### src/rtl/pc_unit_pkg.sv
// pc_unit_pkg: shared defaults and next-PC select encoding for the RV32I fetch PC unit.
package pc_unit_pkg;
   localparam int          DEF_XLEN         = 32;
   localparam logic [31:0] DEF_RESET_VECTOR = 32'h0000_0000;
   localparam logic [31:0] DEF_TRAP_VECTOR  = 32'h0000_0100;
   localparam int          DEF_INC          = 4;
   localparam int          DEF_ALIGN_BITS   = 2;
   typedef enum logic [1:0] {SEL_SEQ, SEL_HOLD, SEL_REDIR, SEL_TRAP} pc_sel_e;
   // trap > misaligned redirect > redirect > stall > sequential
   function automatic pc_sel_e pc_select(input logic trap, input logic redir,
                                         input logic misaligned, input logic stall);
      return trap ? SEL_TRAP : redir ? (misaligned ? SEL_TRAP : SEL_REDIR) :
             stall ? SEL_HOLD : SEL_SEQ;
   endfunction
endpackage

### src/rtl/pc_unit_if.sv
// pc_unit_if: control inputs and PC outputs of the fetch PC unit.
interface pc_unit_if #(parameter int XLEN = 32);
   logic            stall;
   logic            redirect;
   logic [XLEN-1:0] redirect_pc;
   logic            trap_req;
   logic [XLEN-1:0] pc;
   logic [XLEN-1:0] pc_plus_inc;
   logic            pc_valid;
   logic            misalign_err;
   logic [XLEN-1:0] bad_addr;
   modport master (output stall, redirect, redirect_pc, trap_req,
                   input pc, pc_plus_inc, pc_valid, misalign_err, bad_addr);
   modport slave (input stall, redirect, redirect_pc, trap_req,
                  output pc, pc_plus_inc, pc_valid, misalign_err, bad_addr);
endinterface

### src/rtl/pc_unit_adder.sv
// pc_unit_adder: combinational sequential-increment adder, wraps modulo 2^XLEN.
module pc_unit_adder #(
   parameter int XLEN = 32,
   parameter int INC  = 4
) (
   input  logic [XLEN-1:0] i_pc,
   output logic [XLEN-1:0] o_sum
);
   assign o_sum = i_pc + XLEN'(INC);
endmodule

### src/rtl/pc_unit.sv
// pc_unit: RV32I fetch program counter with stall, redirect, trap and
// misaligned-target trapping.
module pc_unit
   import pc_unit_pkg::*;
#(
   parameter int              XLEN         = DEF_XLEN,
   parameter logic [XLEN-1:0] RESET_VECTOR = XLEN'(DEF_RESET_VECTOR),
   parameter logic [XLEN-1:0] TRAP_VECTOR  = XLEN'(DEF_TRAP_VECTOR),
   parameter int              INC          = DEF_INC,
   parameter int              ALIGN_BITS   = DEF_ALIGN_BITS
) (
   input logic        clk,
   input logic        rst,
   pc_unit_if.slave   bus
);
   localparam logic [XLEN-1:0] ALIGN_MASK = XLEN'((64'd1 << ALIGN_BITS) - 64'd1);
   logic [XLEN-1:0] r_pc, r_bad, w_pc_inc, w_next;
   logic            r_valid, r_err, w_mis, w_mis_take;
   pc_sel_e         w_sel;
   pc_unit_adder #(.XLEN(XLEN), .INC(INC)) u_adder (.i_pc(r_pc), .o_sum(w_pc_inc));
   assign w_mis      = |(bus.redirect_pc & ALIGN_MASK);
   assign w_sel      = pc_select(bus.trap_req, bus.redirect, w_mis, bus.stall);
   assign w_mis_take = bus.redirect & w_mis & ~bus.trap_req;
   always_comb begin
      w_next = w_sel == SEL_TRAP  ? TRAP_VECTOR :
               w_sel == SEL_REDIR ? bus.redirect_pc :
               w_sel == SEL_HOLD  ? r_pc : w_pc_inc;
   end
   // The first edge after reset release only raises pc_valid; controls are ignored.
   always_ff @(posedge clk or posedge rst) begin
      if (rst) begin
         r_pc    <= RESET_VECTOR;
         r_valid <= 1'b0;
         r_err   <= 1'b0;
         r_bad   <= '0;
      end else if (!r_valid) begin
         r_valid <= 1'b1;
      end else begin
         r_pc  <= w_next;
         r_err <= w_mis_take;
         if (w_mis_take) r_bad <= bus.redirect_pc;
      end
   end
   assign bus.pc           = r_pc;
   assign bus.pc_plus_inc  = w_pc_inc;
   assign bus.pc_valid     = r_valid;
   assign bus.misalign_err = r_err;
   assign bus.bad_addr     = r_bad;
endmodule
### src/flat_wrapper.sv
// flat-port wrapper written by rule: the top's interface ports become plain ports
module pc_unit_flat import pc_unit_pkg::*;
#(
   parameter int              XLEN         = DEF_XLEN,
   parameter logic [XLEN-1:0] RESET_VECTOR = XLEN'(DEF_RESET_VECTOR),
   parameter logic [XLEN-1:0] TRAP_VECTOR  = XLEN'(DEF_TRAP_VECTOR),
   parameter int              INC          = DEF_INC,
   parameter int              ALIGN_BITS   = DEF_ALIGN_BITS
)
  (clk, rst, bus_stall, bus_redirect, bus_redirect_pc, bus_trap_req, bus_pc, bus_pc_plus_inc, bus_pc_valid, bus_misalign_err, bus_bad_addr);
  pc_unit_if #(.XLEN(XLEN)) bus_i ();
  input logic clk;
  input logic rst;
  input wire logic [$bits(bus_i.stall)-1:0] bus_stall;
  input wire logic [$bits(bus_i.redirect)-1:0] bus_redirect;
  input wire logic [$bits(bus_i.redirect_pc)-1:0] bus_redirect_pc;
  input wire logic [$bits(bus_i.trap_req)-1:0] bus_trap_req;
  output wire logic [$bits(bus_i.pc)-1:0] bus_pc;
  output wire logic [$bits(bus_i.pc_plus_inc)-1:0] bus_pc_plus_inc;
  output wire logic [$bits(bus_i.pc_valid)-1:0] bus_pc_valid;
  output wire logic [$bits(bus_i.misalign_err)-1:0] bus_misalign_err;
  output wire logic [$bits(bus_i.bad_addr)-1:0] bus_bad_addr;
  assign bus_i.stall = bus_stall;
  assign bus_i.redirect = bus_redirect;
  assign bus_i.redirect_pc = bus_redirect_pc;
  assign bus_i.trap_req = bus_trap_req;
  assign bus_pc = bus_i.pc;
  assign bus_pc_plus_inc = bus_i.pc_plus_inc;
  assign bus_pc_valid = bus_i.pc_valid;
  assign bus_misalign_err = bus_i.misalign_err;
  assign bus_bad_addr = bus_i.bad_addr;
  pc_unit #(.XLEN(XLEN), .RESET_VECTOR(RESET_VECTOR), .TRAP_VECTOR(TRAP_VECTOR), .INC(INC), .ALIGN_BITS(ALIGN_BITS)) u_core (.clk(clk), .rst(rst), .bus(bus_i));
endmodule
### config.mk
export PLATFORM = asap7
export DESIGN_NAME = pc_unit_flat
export DESIGN_NICKNAME = d
export VERILOG_FILES = /design/src/rtl/pc_unit_pkg.sv /design/src/rtl/pc_unit_if.sv /design/src/rtl/pc_unit_adder.sv /design/src/rtl/pc_unit.sv /design/src/flat_wrapper.sv
export SDC_FILE = /design/constraint.sdc
export NUM_CORES = 1
export LEC_CHECK = 0
export BUFFER_PORTS_ARGS = -buffer_cell BUFx2_ASAP7_75t_R
export CORE_UTILIZATION = 58
export CORNER = BC
export DETAILED_ROUTE_END_ITERATION = 6
export PLACE_DENSITY = 0.88
export SLEW_MARGIN = 20
export SYNTH_ARGS = -nofsm -noshare
export SYNTH_HDL_FRONTEND = slang
export SYNTH_HIERARCHICAL = 1
export SYNTH_MINIMUM_KEEP_SIZE = 0
export SYNTH_SLANG_ARGS = --single-unit
### constraint.sdc
# times in ps, capacitances in fF
create_clock -name clk -period 510 [get_ports clk]
set_input_delay 51 -clock clk [delete_from_list [all_inputs] [get_ports clk]]
set_output_delay 51 -clock clk [all_outputs]
set_load 5 [all_outputs]
### asap7_excerpts/config.mk
# From asap7/config.mk (excerpt)
# The design's config.mk overrides what is set with ?=.
export DONT_USE_CELLS          = *x1p*_ASAP7* *xp*_ASAP7*
export DONT_USE_CELLS          += SDF* ICG*
export MIN_ROUTING_LAYER       ?= M2
export MIN_CLK_ROUTING_LAYER   ?= M4
export MAX_ROUTING_LAYER       ?= M7
### asap7_excerpts/tech.lef
# From asap7/lef/asap7_tech_1x_201209.lef (excerpt)
LAYER M1
  TYPE ROUTING ;
  DIRECTION VERTICAL ;
  PITCH 0.036 ;
  WIDTH 0.018 ;
END M1
LAYER M2
  TYPE ROUTING ;
  DIRECTION HORIZONTAL ;
  WIDTH 0.018 ;
  PITCH 0.045 0.036 ;
END M2
LAYER M3
  TYPE ROUTING ;
  DIRECTION VERTICAL ;
  PITCH 0.036 ;
  WIDTH 0.018 ;
END M3
LAYER M4
  TYPE ROUTING ;
  DIRECTION HORIZONTAL ;
  PITCH 0.048 ;
  WIDTH 0.024 ;
END M4
LAYER M5
  TYPE ROUTING ;
  DIRECTION VERTICAL ;
  PITCH 0.048 ;
  WIDTH 0.024 ;
END M5
LAYER M6
  TYPE ROUTING ;
  DIRECTION HORIZONTAL ;
  PITCH 0.064 ;
  WIDTH 0.032 ;
END M6
LAYER M7
  TYPE ROUTING ;
  DIRECTION VERTICAL ;
  PITCH 0.064 ;
  WIDTH 0.032 ;
  TYPE ROUTING ;
  DIRECTION VERTICAL ;
END M7
# From asap7/lef/asap7sc7p5t_28_R_1x_220121a.lef (excerpt)
SITE asap7sc7p5t
  CLASS CORE ;
  SIZE 0.054 BY 0.270 ;
END asap7sc7p5t
### asap7_excerpts/setRC.tcl
# From asap7/setRC.tcl (excerpt)
# Resistance in kohm and capacitance in fF, per um of wire. Final timing uses extracted values instead.
set_layer_rc -layer M2 -resistance 4.62311E-02 -capacitance 1.84542E-01
set_layer_rc -layer M3 -resistance 3.63251E-02 -capacitance 1.53955E-01
set_layer_rc -layer M4 -resistance 2.03083E-02 -capacitance 1.89434E-01
set_layer_rc -layer M5 -resistance 1.93005E-02 -capacitance 1.71593E-01
set_layer_rc -layer M6 -resistance 1.18619E-02 -capacitance 1.76146E-01
set_layer_rc -layer M7 -resistance 1.25311E-02 -capacitance 1.47030E-01
set_wire_rc -signal -resistance 3.23151E-02 -capacitance 1.73323E-01
set_wire_rc -clock -resistance 5.13971E-02 -capacitance 1.44549E-01
### asap7_excerpts/cells.lib
/* Excerpt of the cell library that the flow read, with its values unchanged. It holds, for a
   selection of cell families, the type with the most total area after synthesis of the first run.
   Some cells of the worst setup path after synthesis of the first run are included. Some of that
   path's arcs have their delay table, in full. Of an arc's conditions, only those that set its
   delay on the path are kept. Units and nominal conditions, the same in each file, are given once.
   Everything else is left out. */
/* asap7/lib/NLDM/asap7sc7p5t_AO_RVT_FF_nldm_211120.lib.gz */
library (asap7sc7p5t_AO_RVT_FF_nldm_211120) {
  delay_model : table_lookup;
  capacitive_load_unit (1,ff);
  leakage_power_unit : "1pW";
  time_unit : "1ps";
  voltage_unit : "1V";
  nom_temperature : 0;
  nom_voltage : 0.77;
  operating_conditions (PVT_0P77V_0C) {
    process : 1;
    temperature : 0;
    voltage : 0.77;
  }
  cell (AOI21x1_ASAP7_75t_R) {
    area : 0.11664;
    leakage_power () {
      value : 80.7926;
    }
    pin (Y) {
      direction : output;
      function : "(!A1 * !B) + (!A2 * !B)";
    }
    pin (A1) {
      direction : input;
      capacitance : 1.23979;
      rise_capacitance : 1.22328;
      fall_capacitance : 1.23979;
    }
    pin (A2) {
      direction : input;
      capacitance : 1.08977;
      rise_capacitance : 1.08884;
      fall_capacitance : 1.08977;
    }
    pin (B) {
      direction : input;
      capacitance : 1.24162;
      rise_capacitance : 1.24162;
      fall_capacitance : 1.23913;
    }
  }
}
/* asap7/lib/NLDM/asap7sc7p5t_INVBUF_RVT_FF_nldm_220122.lib.gz */
library (asap7sc7p5t_INVBUF_RVT_FF_nldm_211120) {
  cell (INVx1_ASAP7_75t_R) {
    area : 0.04374;
    leakage_power () {
      value : 32.6162;
    }
    pin (Y) {
      direction : output;
      function : "!A";
    }
    pin (A) {
      direction : input;
      capacitance : 0.683716;
      rise_capacitance : 0.683678;
      fall_capacitance : 0.683716;
    }
  }
}
/* asap7/lib/NLDM/asap7sc7p5t_SIMPLE_RVT_FF_nldm_211120.lib.gz */
library (asap7sc7p5t_SIMPLE_RVT_FF_nldm_250407) {
  lu_table_template (delay_template_7x7) {
    variable_1 : input_net_transition;
    variable_2 : total_output_net_capacitance;
  }
  cell (AND4x2_ASAP7_75t_R) {
    area : 0.11664;
    pin (Y) {
      direction : output;
      function : "(A * B * C * D)";
      timing () {
        related_pin : "C";
        timing_sense : positive_unate;
        timing_type : combinational;
        cell_rise (delay_template_7x7) {
          index_1 ("5, 10, 20, 40, 80, 160, 320");
          index_2 ("1.44, 2.88, 5.76, 11.52, 23.04, 46.08, 92.16");
          values ( \
            "25.9816, 29.2532, 34.5815, 43.5585, 59.6119, 90.3532, 151.238", \
            "26.7633, 30.035, 35.3594, 44.3391, 60.3978, 91.1346, 151.998", \
            "28.2123, 31.4812, 36.802, 45.783, 61.8433, 92.5866, 153.455", \
            "30.7819, 34.1187, 39.4937, 48.5091, 64.6129, 95.3696, 156.24", \
            "34.9204, 38.3055, 43.7249, 52.9051, 69.1761, 100.047, 160.919", \
            "41.2708, 44.787, 50.3954, 59.6683, 76.0056, 107.025, 168.1", \
            "50.6486, 54.4838, 60.4592, 70.0532, 86.6389, 117.699, 178.812" \
          );
        }
      }
    }
    pin (A) {
      direction : input;
      capacitance : 0.656848;
      rise_capacitance : 0.655768;
      fall_capacitance : 0.656848;
    }
    pin (B) {
      direction : input;
      capacitance : 0.613642;
      rise_capacitance : 0.613642;
      fall_capacitance : 0.602716;
    }
    pin (C) {
      direction : input;
      capacitance : 0.611367;
      rise_capacitance : 0.611367;
      fall_capacitance : 0.600087;
    }
    pin (D) {
      direction : input;
      capacitance : 0.629098;
      rise_capacitance : 0.629098;
      fall_capacitance : 0.616871;
    }
  }
  cell (XOR2x1_ASAP7_75t_R) {
    area : 0.17496;
    pin (Y) {
      direction : output;
      function : "(A * !B) + (!A * B)";
      timing () {
        related_pin : "B";
        timing_sense : positive_unate;
        timing_type : combinational;
        when : "!A";
        cell_rise (delay_template_7x7) {
          index_1 ("5, 10, 20, 40, 80, 160, 320");
          index_2 ("0.72, 1.44, 2.88, 5.76, 11.52, 23.04, 46.08");
          values ( \
            "13.5361, 15.4472, 19.0917, 26.2504, 40.6037, 69.5612, 127.712", \
            "14.7802, 16.7074, 20.405, 27.6365, 42.0622, 71.0351, 129.199", \
            "16.7028, 18.7044, 22.4823, 29.8136, 44.35, 73.3321, 131.508", \
            "19.6192, 21.6052, 25.3571, 32.6195, 47.2167, 76.296, 134.495", \
            "23.1533, 25.1838, 28.9922, 36.3612, 50.9229, 79.979, 138.151", \
            "27.1938, 29.3605, 33.2226, 40.5655, 55.1547, 84.2642, 142.304", \
            "30.8121, 33.2252, 37.2909, 44.6582, 59.1192, 88.2211, 146.419" \
          );
        }
      }
    }
    pin (A) {
      direction : input;
      capacitance : 1.70045;
      rise_capacitance : 1.70045;
      fall_capacitance : 1.6877;
    }
    pin (B) {
      direction : input;
      capacitance : 1.69692;
      rise_capacitance : 1.69692;
      fall_capacitance : 1.63552;
    }
  }
}
/* asap7/lib/NLDM/asap7sc7p5t_SEQ_RVT_FF_nldm_220123.lib */
library (asap7sc7p5t_SEQ_RVT_FF_nldm_220123) {
  lu_table_template (delay_template_7x7) {
    variable_1 : input_net_transition;
    variable_2 : total_output_net_capacitance;
  }
  cell (DFFASRHQNx1_ASAP7_75t_R) {
    area : 0.37908;
    leakage_power () {
      value : 190.671;
    }
    pin (QN) {
      direction : output;
      function : "IQN";
      timing () {
        related_pin : "CLK";
        timing_sense : non_unate;
        timing_type : rising_edge;
        cell_fall (delay_template_7x7) {
          index_1 ("5, 10, 20, 40, 80, 160, 320");
          index_2 ("0.72, 1.44, 2.88, 5.76, 11.52, 23.04, 46.08");
          values ( \
            "36.5224, 40.4407, 46.7566, 56.3899, 71.9257, 99.6584, 153.253", \
            "38.0546, 41.9779, 48.2945, 57.9249, 73.4601, 101.169, 154.744", \
            "40.8568, 44.7739, 51.0991, 60.73, 76.2625, 103.966, 157.508", \
            "45.0069, 48.9207, 55.2367, 64.8754, 80.4174, 108.155, 161.747", \
            "50.5199, 54.4289, 60.7485, 70.3828, 85.9414, 113.695, 167.257", \
            "57.7569, 61.6462, 67.9493, 77.5765, 93.1119, 120.851, 174.49", \
            "66.8251, 70.6945, 76.9778, 86.5942, 102.135, 129.85, 183.41" \
          );
        }
      }
    }
    pin (CLK) {
      direction : input;
      capacitance : 0.503152;
      rise_capacitance : 0.503152;
      fall_capacitance : 0.502958;
    }
    pin (D) {
      direction : input;
      capacitance : 0.623429;
      rise_capacitance : 0.623429;
      fall_capacitance : 0.620511;
    }
    pin (RESETN) {
      direction : input;
      capacitance : 0.802909;
      rise_capacitance : 0.802909;
      fall_capacitance : 0.800303;
    }
    pin (SETN) {
      direction : input;
      capacitance : 1.16446;
      rise_capacitance : 1.16211;
      fall_capacitance : 1.16446;
    }
    ff (IQN,IQNN) {
      clear : "!SETN";
      clocked_on : "CLK";
      next_state : "!D";
      preset : "!RESETN";
    }
  }
}
# Use of the excerpt's cells after synthesis of the first run
# synth_cell_usage
lib_cell,n,area_um2
DFFASRHQNx1,66,25.019
AOI21x1,61,7.115
INVx1,103,4.505
AND4x2,6,0.700
XOR2x1,3,0.525
other types (27),203,22.891
total,442,60.755

# Cell delays on the worst setup path before layout of the first run
# Ideal clock, no wire load.
# synth_path_start
path_type,reg2out
launch_clock_arrival_ps,0.0
# synth_arcs
lib_cell,arc,edge_in_out,input_transition_ps,fanout,load_fF,cell_delay_ps,out_arrival_ps
DFFASRHQNx1,CLK -> QN,rise -> fall,0.0,2,1.88,40.8,40.8
INVx1,A -> Y,fall -> rise,21.4,6,8.99,32.6,73.5
AND4x2,A -> Y,rise -> rise,55.8,2,1.99,36.5,109.9
BUFx6f,A -> Y,rise -> rise,14.5,10,7.73,16.6,126.5
AND4x2,C -> Y,rise -> rise,11.2,4,3.35,31.1,157.6
AND5x1,E -> Y,rise -> rise,18.7,1,1.70,33.6,191.1
XOR2x1,B -> Y,rise -> rise,18.7,2,6.09,30.4,221.5
# synth_path_end
arrival_time_ps,221.5
required_ps,459.0
slack_ps,237.5

==> reports/results.ini, run 1 <==
[floorplanning]
die_width_um=12.2
initial_utilization=0.596
placement_rows=37
die_area_um2=150
die_height_um=12.2
coreArea_um2=102
ios=135

[pwr]
power.combinational.fraction=0.359
seq_power_share=0.398
power.share.switching=0.421
power.clock.fraction=0.243
power.leakage_nw=36.9
max-vdd-ir-drop_v=0.00297
net-switching-power_w=0.000210
power_density_nw_per_um2=6690
internal-power_w=0.000289

[min_path]
min_from=bus_stall
holdPathStages=3
hold_end=u_core/bus.pc[1]
hold_class=input pin to flip-flop

[timing]
clock.fmax_ghz=2.95
worst_clock_skew_ps=3.68
report.final.slew_viol_count=0
tightestPinTransition_ps=222
finalCriticalPeriod_ps=339
finalSetupViolCount=0
totalNegativeSetupSlack_ps=0
final.period_utilization=0.665
max-slew-margin-rel=0.306
final-hold-violation-count=0
rsz0062_at_grt=false

[synthesis]
synth_largest_area_cell=DFFASRHQNx1
synth_area_um2=60.8
seq_area_frac_synth=0.412
postSynthAreaPerCell_um2=0.137
postSynthCellCount=442
ys_top_cells_by_area=DFFASRHQNx1, AOI21x1, INVx1, AND4x1, OAI22x1
synth.yosys.warnings=34
postSynthRegisterBits=66
synthDominantCellAreaShare=0.412
synth.lib_cells_used.distinct=32

[drt]
drc_errors=0
drt-wirelength-per-cell_um=1.99
wire_length_on_m4_um=162
detailroute.via_count=4792
wl_m2_um=465
vias_per_cell=6.80
drt_pass1_iterations=4
m3_wirelength_um=659
drtIter0Drc=214
detailed_route_wire_length_um=1400
postRouteAntennaNets=0

[clock_network]
root_buffer=BUFx2
cts.hold.buffers_added=0
cts-resized-gates=0
cts.reportedPaths.clkPinSlew_ps=25
tritoncts=done
post_cts.repair.setup_buffers=0
cts_made_buffers=9
numClockSinks=66
cts_max_level=3
insertion_delay_ps=46
clock_path_buffers=2

[layout]
mostFrequentLayoutCells=BUFx2, INVx1, TIEHIx1
drive_above_1_share=0.357
instances_no_fill=705
fin_nets=663
synthToLayoutAreaGrowth_pct=22.7
mostFrequentLayoutCell=BUFx2
filler_cell_count=541
antenna_cells_inserted=0

[global_routing]
grt_pass1_wl_um=2220
largest_net_degree_at_the_start_of_global_routing=70
number_of_global_route_vias_before_repair=4463
grt_use_total=0.115
grt_overflow=0

[critical_path]
depth_of_the_worst_register_to_register_path=7
path_class=flip-flop to output port
worstReg2RegEnd=u_core/bus.pc[31]
regToRegStartpoint=u_core/bus.pc[2]
worst-endpoint-required_ps=459
critical_path.max_fanout=11
startpoint_type=flip-flop
worstSetupEndpointType=output port
critical_path_arrival_ps=288
rrSetupSlack_ps=255

[run]
timing.max_cap.violations=0

[place]
hpwlAfterDp_um=1080
dp_cells=689
gp_routability_congestion=0.562
buffer_ports.inserted=134

[run_status]
run_status=finished, final reports clean

## registers in the layout (all words and copies together) (netlist names)
name / flops
u_core/bus.misalign_err: 1
u_core/bus.pc: 32
u_core/bus.pc_valid: 1
u_core/bus.bad_addr: 32
## synthesized netlist by cell type
cell / n
INVx1: 103
DFFASRHQNx1: 66
AOI21x1: 61
AND4x1: 44
AND2x2: 30
OAI22x1: 29
XOR2x2: 18
BUFx2: 17
AND3x1: 10
NAND2x1: 9
BUFx3: 8
XNOR2x2: 8
AND5x1: 7
AND4x2: 6
XOR2x1: 3
AO21x1: 2
BUFx6f: 2
OA22x2: 2
OAI21x1: 2
OR2x2: 2
OR5x1: 2
AND3x2: 1
AO211x2: 1
AO32x1: 1
BUFx12f: 1
BUFx4f: 1
INVx2: 1
NAND3x2: 1
NOR2x1: 1
NOR2x2: 1
OA21x2: 1
TIEHIx1: 1
## worst max-delay path by stage
stage,endpoint,cells past startpoint,from,slack (ps)
CTS,bus_pc_plus_inc[31],6,u_core/bus.pc[2],171
detailed placement,bus_pc_plus_inc[31],6,u_core/bus.pc[2],225
finish,bus_pc_plus_inc[31],6,u_core/bus.pc[2],171
global route,bus_pc_plus_inc[31],6,u_core/bus.pc[2],162
floorplan,bus_pc_plus_inc[27],6,u_core/bus.pc[2],238
global placement,bus_pc_plus_inc[31],6,u_core/bus.pc[2],228
## power groups by stage
| stage | sequential (W) | combinational (W) | clock (W) |
|---|---|---|---|
| after floorplan | 0.000201 | 0.000133 | 0 |
| after global placement | 0.000202 | 0.000177 | 0 |
| after detailed placement | 0.000203 | 0.000179 | 0 |
| after CTS | 0.000198 | 0.000179 | 0.000121 |
| after global routing | 0.000200 | 0.000186 | 0.000128 |
| final | 0.000198 | 0.000179 | 0.000121 |
## routing by layer
layer | track usage | share of wire | up-vias
M5 | 0.0603 | 0.079 | 2
M2 | 0.261 | 0.33 | 2516
M6 | 0 | 0.0014 | 0
M4 | 0.0297 | 0.12 | 113
M3 | 0.219 | 0.47 | 400
M7 | 0 | 0 | -
M1 | - | - | 1761
## cells by family (layout without fill, tap and decap cells)
group,Yosys count,after routing,share of synthesized area
DFF,66,66,0.412
buffers and inverters,133,256,0.118
AOI/OAI and AO/OA,99,99,0.206
other,1,67,0.000720
xor gates and xnor gates,29,29,0.0773
and+or+nand+nor,114,114,0.186
## worst max-delay path, stage by stage (launching register included)
cell         delay, ps
DFFASRHQNx1         49
INVx1               23
AND4x2              46
AND4x2              41
AND5x1              33
XOR2x2              28
BUFx2               20
## stage by stage
step / setup slack (ps) / util / hold WS [ps] / area, um^2 / power [W]
finish: 171 / 0.731 / 28.0 / 74.5 / 0.000499
global route: 162 / 0.731 / 25.2 / 74.5 / 0.000514
CTS: 171 / 0.731 / 26.5 / 74.5 / 0.000499
detailed placement: 225 / 0.717 / 38.0 / 73.1 / 0.000382
global placement: 228 / 0.717 / 37.8 / 73.1 / 0.000380
floorplan: 238 / - / 36.9 / 63.6 / 0.000334
## final cells by class
class / instances / area, um^2 / area share
tap: 74 / 2.16 / 0.0290
tie: 67 / 2.93 / 0.0393
sequential: 66 / 25.0 / 0.336
clock inverter: 4 / 0.306 / 0.00411
timing repair buffer: 136 / 9.94 / 0.133
clock buffer: 12 / 1.08 / 0.0145
inverter: 104 / 4.58 / 0.0614
multi-input combinational: 242 / 28.5 / 0.383
No activity file was read; power rests on OpenSTA's default activity.
==> inputs of run 2 (changes only) <==
Settings changed: ABC_AREA set to 1, CORE_UTILIZATION 58 to 55, PLACE_DENSITY 0.88 to 0.82.
Clock period 510 ps to 330 ps, I/O delays scaled along.
==> run 2 against run 1 <==
Compared with the run above: sequential share of layout area fell by 5.5 points; combinational power grew 91%; first-iteration DRC count is 66% lower; sequential power rose by 53%; worst hold slack got worse by 27 ps; total power rose by 78%; clock power rose by 100%; clock skew shrank 0.66 ps; design area is 20% higher; critical endpoint is now bus_pc_plus_inc[23].
==> reports/results.ini, run 2 <==
[synthesis]
synthDominantCellAreaShare=0.350  ; -0.0615
ys_top_cells_by_area=DFFASRHQNx1, NAND2x1, OAI21x1, INVx1, NOR2x1
synth.lib_cells_used.distinct=20  ; -38%
postSynthAreaPerCell_um2=0.121  ; -12%
synth_largest_area_cell=DFFASRHQNx1
most_used_standard_cells_in_the_synthesized_netlist=NAND2x1, INVx1, OAI21x1
synth-async-reset-ratio=1.00  ; unchanged
synth_area_um2=71.4  ; +18%
synth.most_common_cell=NAND2x1
seq_area_frac_synth=0.350  ; -0.0615
synth.yosys.warnings=34  ; unchanged
yosys_most_used_dff=DFFASRHQNx1
postSynthCellCount=590  ; +33%
postSynthRegisterBits=66  ; unchanged

[critical_path]
path_class=flip-flop to output port
critical_path_arrival_ps=247  ; -41 ps
worst-path-buf-inv=2  ; unchanged
worst-endpoint-required_ps=297  ; -162 ps
worstReg2RegEnd=u_core/bus.pc[24]
critical-path-top-cell-by-count=NAND2x2
crit_slowest_cell=DFFASRHQNx1
critical_path.max_fanout=5  ; -6
worstSetupEndpointType=output port
startpoint_type=flip-flop
rrSetupSlack_ps=100  ; -155 ps
cp_cell_sequence=INVx1 -> NAND2x2 -> NOR2x2 -> NAND2x2 -> NOR2x1 -> NAND2x1 -> XNOR2x2 -> BUFx2
slowest_delay_ps=41  ; -8 ps
critical_path.top_delay_family=simple AND/OR/NAND/NOR gates
depth_of_the_worst_register_to_register_path=11  ; +4
regToRegStartpoint=u_core/bus.pc[2]

[timing]
final_critical_path_setup_slack_ps=50.0  ; -121 ps
totalNegativeSetupSlack_ps=0  ; unchanged
worst_clock_skew_ps=3.02  ; -0.660 ps
clock.fmax_ghz=3.57
tightestPinTransition_ps=238  ; +15.8 ps
rsz0062_at_grt=false
finalCriticalPeriod_ps=280
finalSetupViolCount=0  ; unchanged
final.period_utilization=0.849
final-hold-violation-count=0  ; unchanged
report.final.slew_viol_count=0  ; unchanged
max-slew-margin-rel=0.256  ; -0.0495

[drt]
drtIter0Drc=73  ; -66%
postRouteAntennaNets=0  ; unchanged
vias_per_cell=6.01  ; -12%
drt-wirelength-per-cell_um=1.71  ; -14%
m3_wirelength_um=771  ; +17%
drt_pass1_iterations=3  ; -1
wl_m2_um=567  ; +22%
detailed_route_wire_length_um=1530  ; +9.6%
drc_errors=0  ; unchanged
detailroute.via_count=5399  ; +13%
wire_length_on_m4_um=131  ; -19%
top_signal_layer_used=M5

[min_path]
holdPathStages=3  ; unchanged
min_from=bus_redirect_pc[6]
hold_class=input pin to flip-flop
hold_end=u_core/bus.bad_addr[6]

[layout]
mostFrequentLayoutCells=NAND2x1, BUFx2, INVx1
antenna_cells_inserted=0  ; unchanged
drive_above_1_share=0.276  ; -0.0808
post-route-util=0.710  ; -0.0214
mostFrequentLayoutCell=NAND2x1
final_design_area_no_fill_um2=89.1  ; +20%
synthToLayoutAreaGrowth_pct=24.7
fin_nets=848  ; +28%

[floorplanning]
placement_rows=41  ; +11%
die_width_um=13.4  ; +9.5%
die_height_um=13.4  ; +9.5%
coreArea_um2=126  ; +23%
initial_utilization=0.569  ; -0.0270
die_area_um2=179  ; +20%
ios=135  ; unchanged

[global_routing]
grt_overflow=0  ; unchanged
largest_net_degree_at_the_start_of_global_routing=67  ; -4.3%
grt_use_total=0.107  ; -0.00853
grt_pass1_wl_um=2450  ; +11%
number_of_global_route_vias_before_repair=5187  ; +16%

[place]
hpwlAfterDp_um=1190  ; +9.5%
gp_routability_congestion=0.600  ; +6.7%
pre_cts_ws_ps=102  ; -123 ps
buffer_ports.inserted=134  ; unchanged
placed_cell_area_um2=85.1  ; +16%

[clock_network]
insertion_delay_ps=47  ; about the same
cts-resized-gates=0  ; unchanged
cts_max_level=3  ; unchanged
cts_made_buffers=9  ; unchanged
tritoncts=done
cts.reportedPaths.clkPinSlew_ps=17  ; -8 ps
post_cts.repair.setup_buffers=0  ; unchanged
cts.hold.buffers_added=17  ; +17
root_buffer=BUFx4
clock_path_buffers=2  ; unchanged
numClockSinks=66  ; unchanged

[run_status]
run_status=finished, final reports clean

[run]
timing.max_cap.violations=0  ; unchanged

[pwr]
max-vdd-ir-drop_v=0.00356  ; +20%
final_power_w=0.000890  ; +78%
power.leakage_nw=45.5  ; +23%
power_density_nw_per_um2=9990  ; +49%

==> run 2: changes by cell type after synthesis, sizes merged, moves of 21 or more <==
cell	previous run	this run
AND2	30	9
AND4	50	0
AOI21	61	2
NAND2	9	188
NOR2	2	43
OAI21	2	100
OAI22	29	0
==> run 2: cell type report <==
cell class	instances	area (um^2)
Tap cell	82	2.39
Clock inverter	3	0.233
Multi-Input combinational cell	374	38.7
Fill cell	687	36.5
Sequential cell	66	25.0
Inverter	124	5.45
Clock buffer	13	1.68
Tie cell	67	2.93
Timing Repair Buffer	169	12.7
==> run 2: worst min-delay path: stages <==
cell	delay [ps]
BUFx2	13
NAND2x1	10
OAI21x1	6
==> run 2: worst max path at each step <==
stage | start | to | slack [ps] | cells after the start
after detailed placement | u_core/bus.pc[2] | bus_pc_plus_inc[23] | 102 | 8
after global placement | u_core/bus.pc[2] | bus_pc_plus_inc[23] | 106 | 8
final | u_core/bus.pc[2] | bus_pc_plus_inc[23] | 50 | 8
after CTS | u_core/bus.pc[2] | bus_pc_plus_inc[23] | 49 | 8
after floorplan | u_core/bus.pc[2] | u_core/bus.pc[27] | 92 | 12
after global routing | u_core/bus.pc[2] | bus_pc_plus_inc[23] | 39 | 8
==> run 2: cell families (layout without fill, tap and decap cells) <==
logic type / count (synthesis) / in the layout / share of synthesized area
DFF: 66 / 66 / 0.350
xor gates and xnor gates: 23 / 23 / 0.0527
other: 1 / 67 / 0.000612
AOI/OAI and AO/OA: 103 / 103 / 0.168
and+or+nand+nor: 248 / 248 / 0.320
buffers and inverters: 149 / 309 / 0.108
==> run 2: power breakdown <==
part           switching (W)  internal [W]  leakage (nW)
Combinational       0.000228      0.000114          36.7
Sequential         0.0000281      0.000275          7.26
Clock               0.000113      0.000131          1.53
Total               0.000370      0.000520          45.5
==> run 2: through the flow <==
stage                     hold slack (ps)  cells
final                                1.52    898
after global routing              0.00223    898
after CTS                         0.00596    887
after detailed placement             38.1    854
after global placement               37.8    854
after floorplan                      35.3    656
==> run 2: per-layer routing <==
layer	up-vias	GRT usage
M1	2105	-
M2	2895	0.234
M3	317	0.216
M4	82	0.0348
M5	0	0.0384
M6	0	0
M7	-	0
==> inputs of run 3 (changes only) <==
Clock period 330 ps to 267 ps, I/O delays scaled along.
==> run 3 against run 2 <==
Compared with the run above: clock skew grew 0.53 ps; worst hold slack lost 0.47 ps; combinational power is 27% higher; worst setup slack got worse by 46 ps.
==> reports/results.ini, run 3 (synthesized netlist as in run 2, its figures left out) <==
[run_status]
run_status=finished, final reports clean

[drt]
wire_length_on_m4_um=157  ; +20%
drt-wirelength-per-cell_um=1.76  ; +3.0%
drt_pass1_iterations=4  ; +1
drc_errors=0  ; unchanged
m3_wirelength_um=809  ; +4.9%
detailroute.via_count=5546  ; +2.7%
vias_per_cell=6.04  ; +0.48%
detailed_route_wire_length_um=1620  ; +5.3%
drtIter0Drc=97  ; +33%
postRouteAntennaNets=0  ; unchanged
wl_m2_um=567  ; unchanged

[clock_network]
root_buffer=BUFx4
cts_max_level=3  ; unchanged
numClockSinks=66  ; unchanged
tritoncts=done
cts_made_buffers=9  ; unchanged
clock_path_buffers=2  ; unchanged
cts.reportedPaths.clkPinSlew_ps=20  ; +3 ps
insertion_delay_ps=48  ; about the same

[floorplanning]
die_width_um=13.4  ; unchanged
die_area_um2=179  ; unchanged
die_height_um=13.4  ; unchanged
initial_utilization=0.569  ; unchanged
ios=135  ; unchanged
coreArea_um2=126  ; unchanged
placement_rows=41  ; unchanged

[timing]
final_critical_path_setup_slack_ps=3.76  ; -46.2 ps
totalNegativeSetupSlack_ps=0  ; unchanged
rsz0062_at_grt=true
worst_clock_skew_ps=3.55  ; +0.529 ps
tightestPinTransition_ps=108  ; -130 ps
max-slew-margin-rel=0.662  ; +0.406
clock.fmax_ghz=3.80
finalCriticalPeriod_ps=263
final-hold-violation-count=0  ; unchanged
report.final.slew_viol_count=0  ; unchanged
finalSetupViolCount=0  ; unchanged
final.period_utilization=0.986

[layout]
sequential_cell_area_um2=25.0  ; unchanged
fin_nets=868  ; +2.4%
mostFrequentLayoutCells=NAND2x1, BUFx2, OAI21x1
final_design_area_no_fill_um2=91.6  ; +2.8%
mostFrequentLayoutCell=NAND2x1
synthToLayoutAreaGrowth_pct=28.3
antenna_cells_inserted=0  ; unchanged
filler_cell_count=647  ; -5.8%
multiInputGateArea_um2=39.0  ; +0.75%
drive_above_1_share=0.329  ; +0.0532

[pwr]
final_power_w=0.00111  ; +25%
power.leakage_nw=48.4  ; +6.4%
power_density_nw_per_um2=12200  ; +22%
max-vdd-ir-drop_v=0.00549  ; +54%

[critical_path]
startpoint_type=flip-flop
worst-endpoint-required_ps=240  ; -57 ps
critical_path_arrival_ps=237  ; -10 ps
rrSetupSlack_ps=46  ; -54 ps
critical_path.max_fanout=5  ; unchanged
path_class=flip-flop to output port
worstSetupEndpointType=output port

[min_path]
hold_class=input pin to async pin

[place]
gp_routability_congestion=0.581  ; -3.1%
hpwlAfterDp_um=1220  ; +3.0%
buffer_ports.inserted=134  ; unchanged
placed_cell_area_um2=85.1  ; about the same
pre_cts_ws_ps=41.1  ; -60.6 ps

[global_routing]
grt_overflow=0  ; unchanged
number_of_global_route_vias_before_repair=5330  ; +2.8%
grt_pass1_wl_um=2550  ; +4.1%
grt_use_total=0.111  ; +0.00479
largest_net_degree_at_the_start_of_global_routing=60  ; -10%

[run]
timing.max_cap.violations=0  ; unchanged

## run 3: per-stage QoR
| step | util | hold slack [ps] | std cells |
|---|---|---|---|
| final | 0.730 | 1.05 | 918 |
| after global placement | 0.678 | 37.8 | 854 |
| after detailed placement | 0.678 | 38.2 | 854 |
| after floorplan | - | 29.0 | 656 |
| after CTS | 0.717 | 2.82 | 906 |
| after global routing | 0.730 | 1.55 | 918 |
## run 3: worst max-delay path: stages (launching register included)
cell and delay (ps):
DFFASRHQNx1 44, INVx2 14, NAND2x1 17, NOR2x1 18
NAND2x1 20, NOR2x2 16, NAND2x1 13, XNOR2x2 27
BUFx3 17
## run 3: area by class of cell
| cell class | instances | share of cell area |
|---|---|---|
| clock inverters | 5 | 0.00780 |
| tie cells | 67 | 0.0320 |
| inverters | 124 | 0.0635 |
| repair buffers | 189 | 0.157 |
| clock buffers | 11 | 0.0151 |
| multi-input cells | 374 | 0.425 |
| well taps | 82 | 0.0261 |
| flip-flops and latches | 66 | 0.273 |
## run 3: metal layers
layer | vias to the layer above | part of all wire | global-route usage
M4 | 93 | 0.097 | 0.0368
M7 | - | 0 | 0
M1 | 2141 | - | -
M2 | 2944 | 0.35 | 0.234
M6 | 0 | 0 | 0
M3 | 368 | 0.50 | 0.232
M5 | 0 | 0.050 | 0.0431
## run 3: timing repair
| action | 4_1_cts | 5_1_grt |
|---|---|---|
| resized for setup | 7 | 27 |
| hold endpoints to repair | 53 | 0 |
| hold buffers | 33 | 0 |
| setup buffers | 3 | 12 |
| pin swaps | 5 | 14 |
| setup endpoints to repair | 11 | 15 |
## run 3: final timing paths
path | from | endpoint | depth (start not counted)
worst max-delay path | u_core/bus.pc[11] | bus_pc_plus_inc[23] | 8
worst min-delay path | rst | u_core/bus.bad_addr[21] | 3
worst max register to register | u_core/bus.pc[5] | u_core/bus.pc[20] | 11
worst min register to register | u_core/bus.bad_addr[18] | u_core/bus.bad_addr[18] | 1
max in group asynchronous | rst | u_core/bus.bad_addr[23] | 4
min in group clk | bus_redirect_pc[22] | u_core/bus.bad_addr[22] | 4
## run 3: report_power, final
part           total [W]  leakage (nW)  switching [W]  internal, W
clock           0.000306          1.55       0.000160     0.000146
sequential      0.000377          7.26      0.0000374     0.000339
combinational   0.000433          39.6       0.000287     0.000146
total            0.00111          48.4       0.000484     0.000631
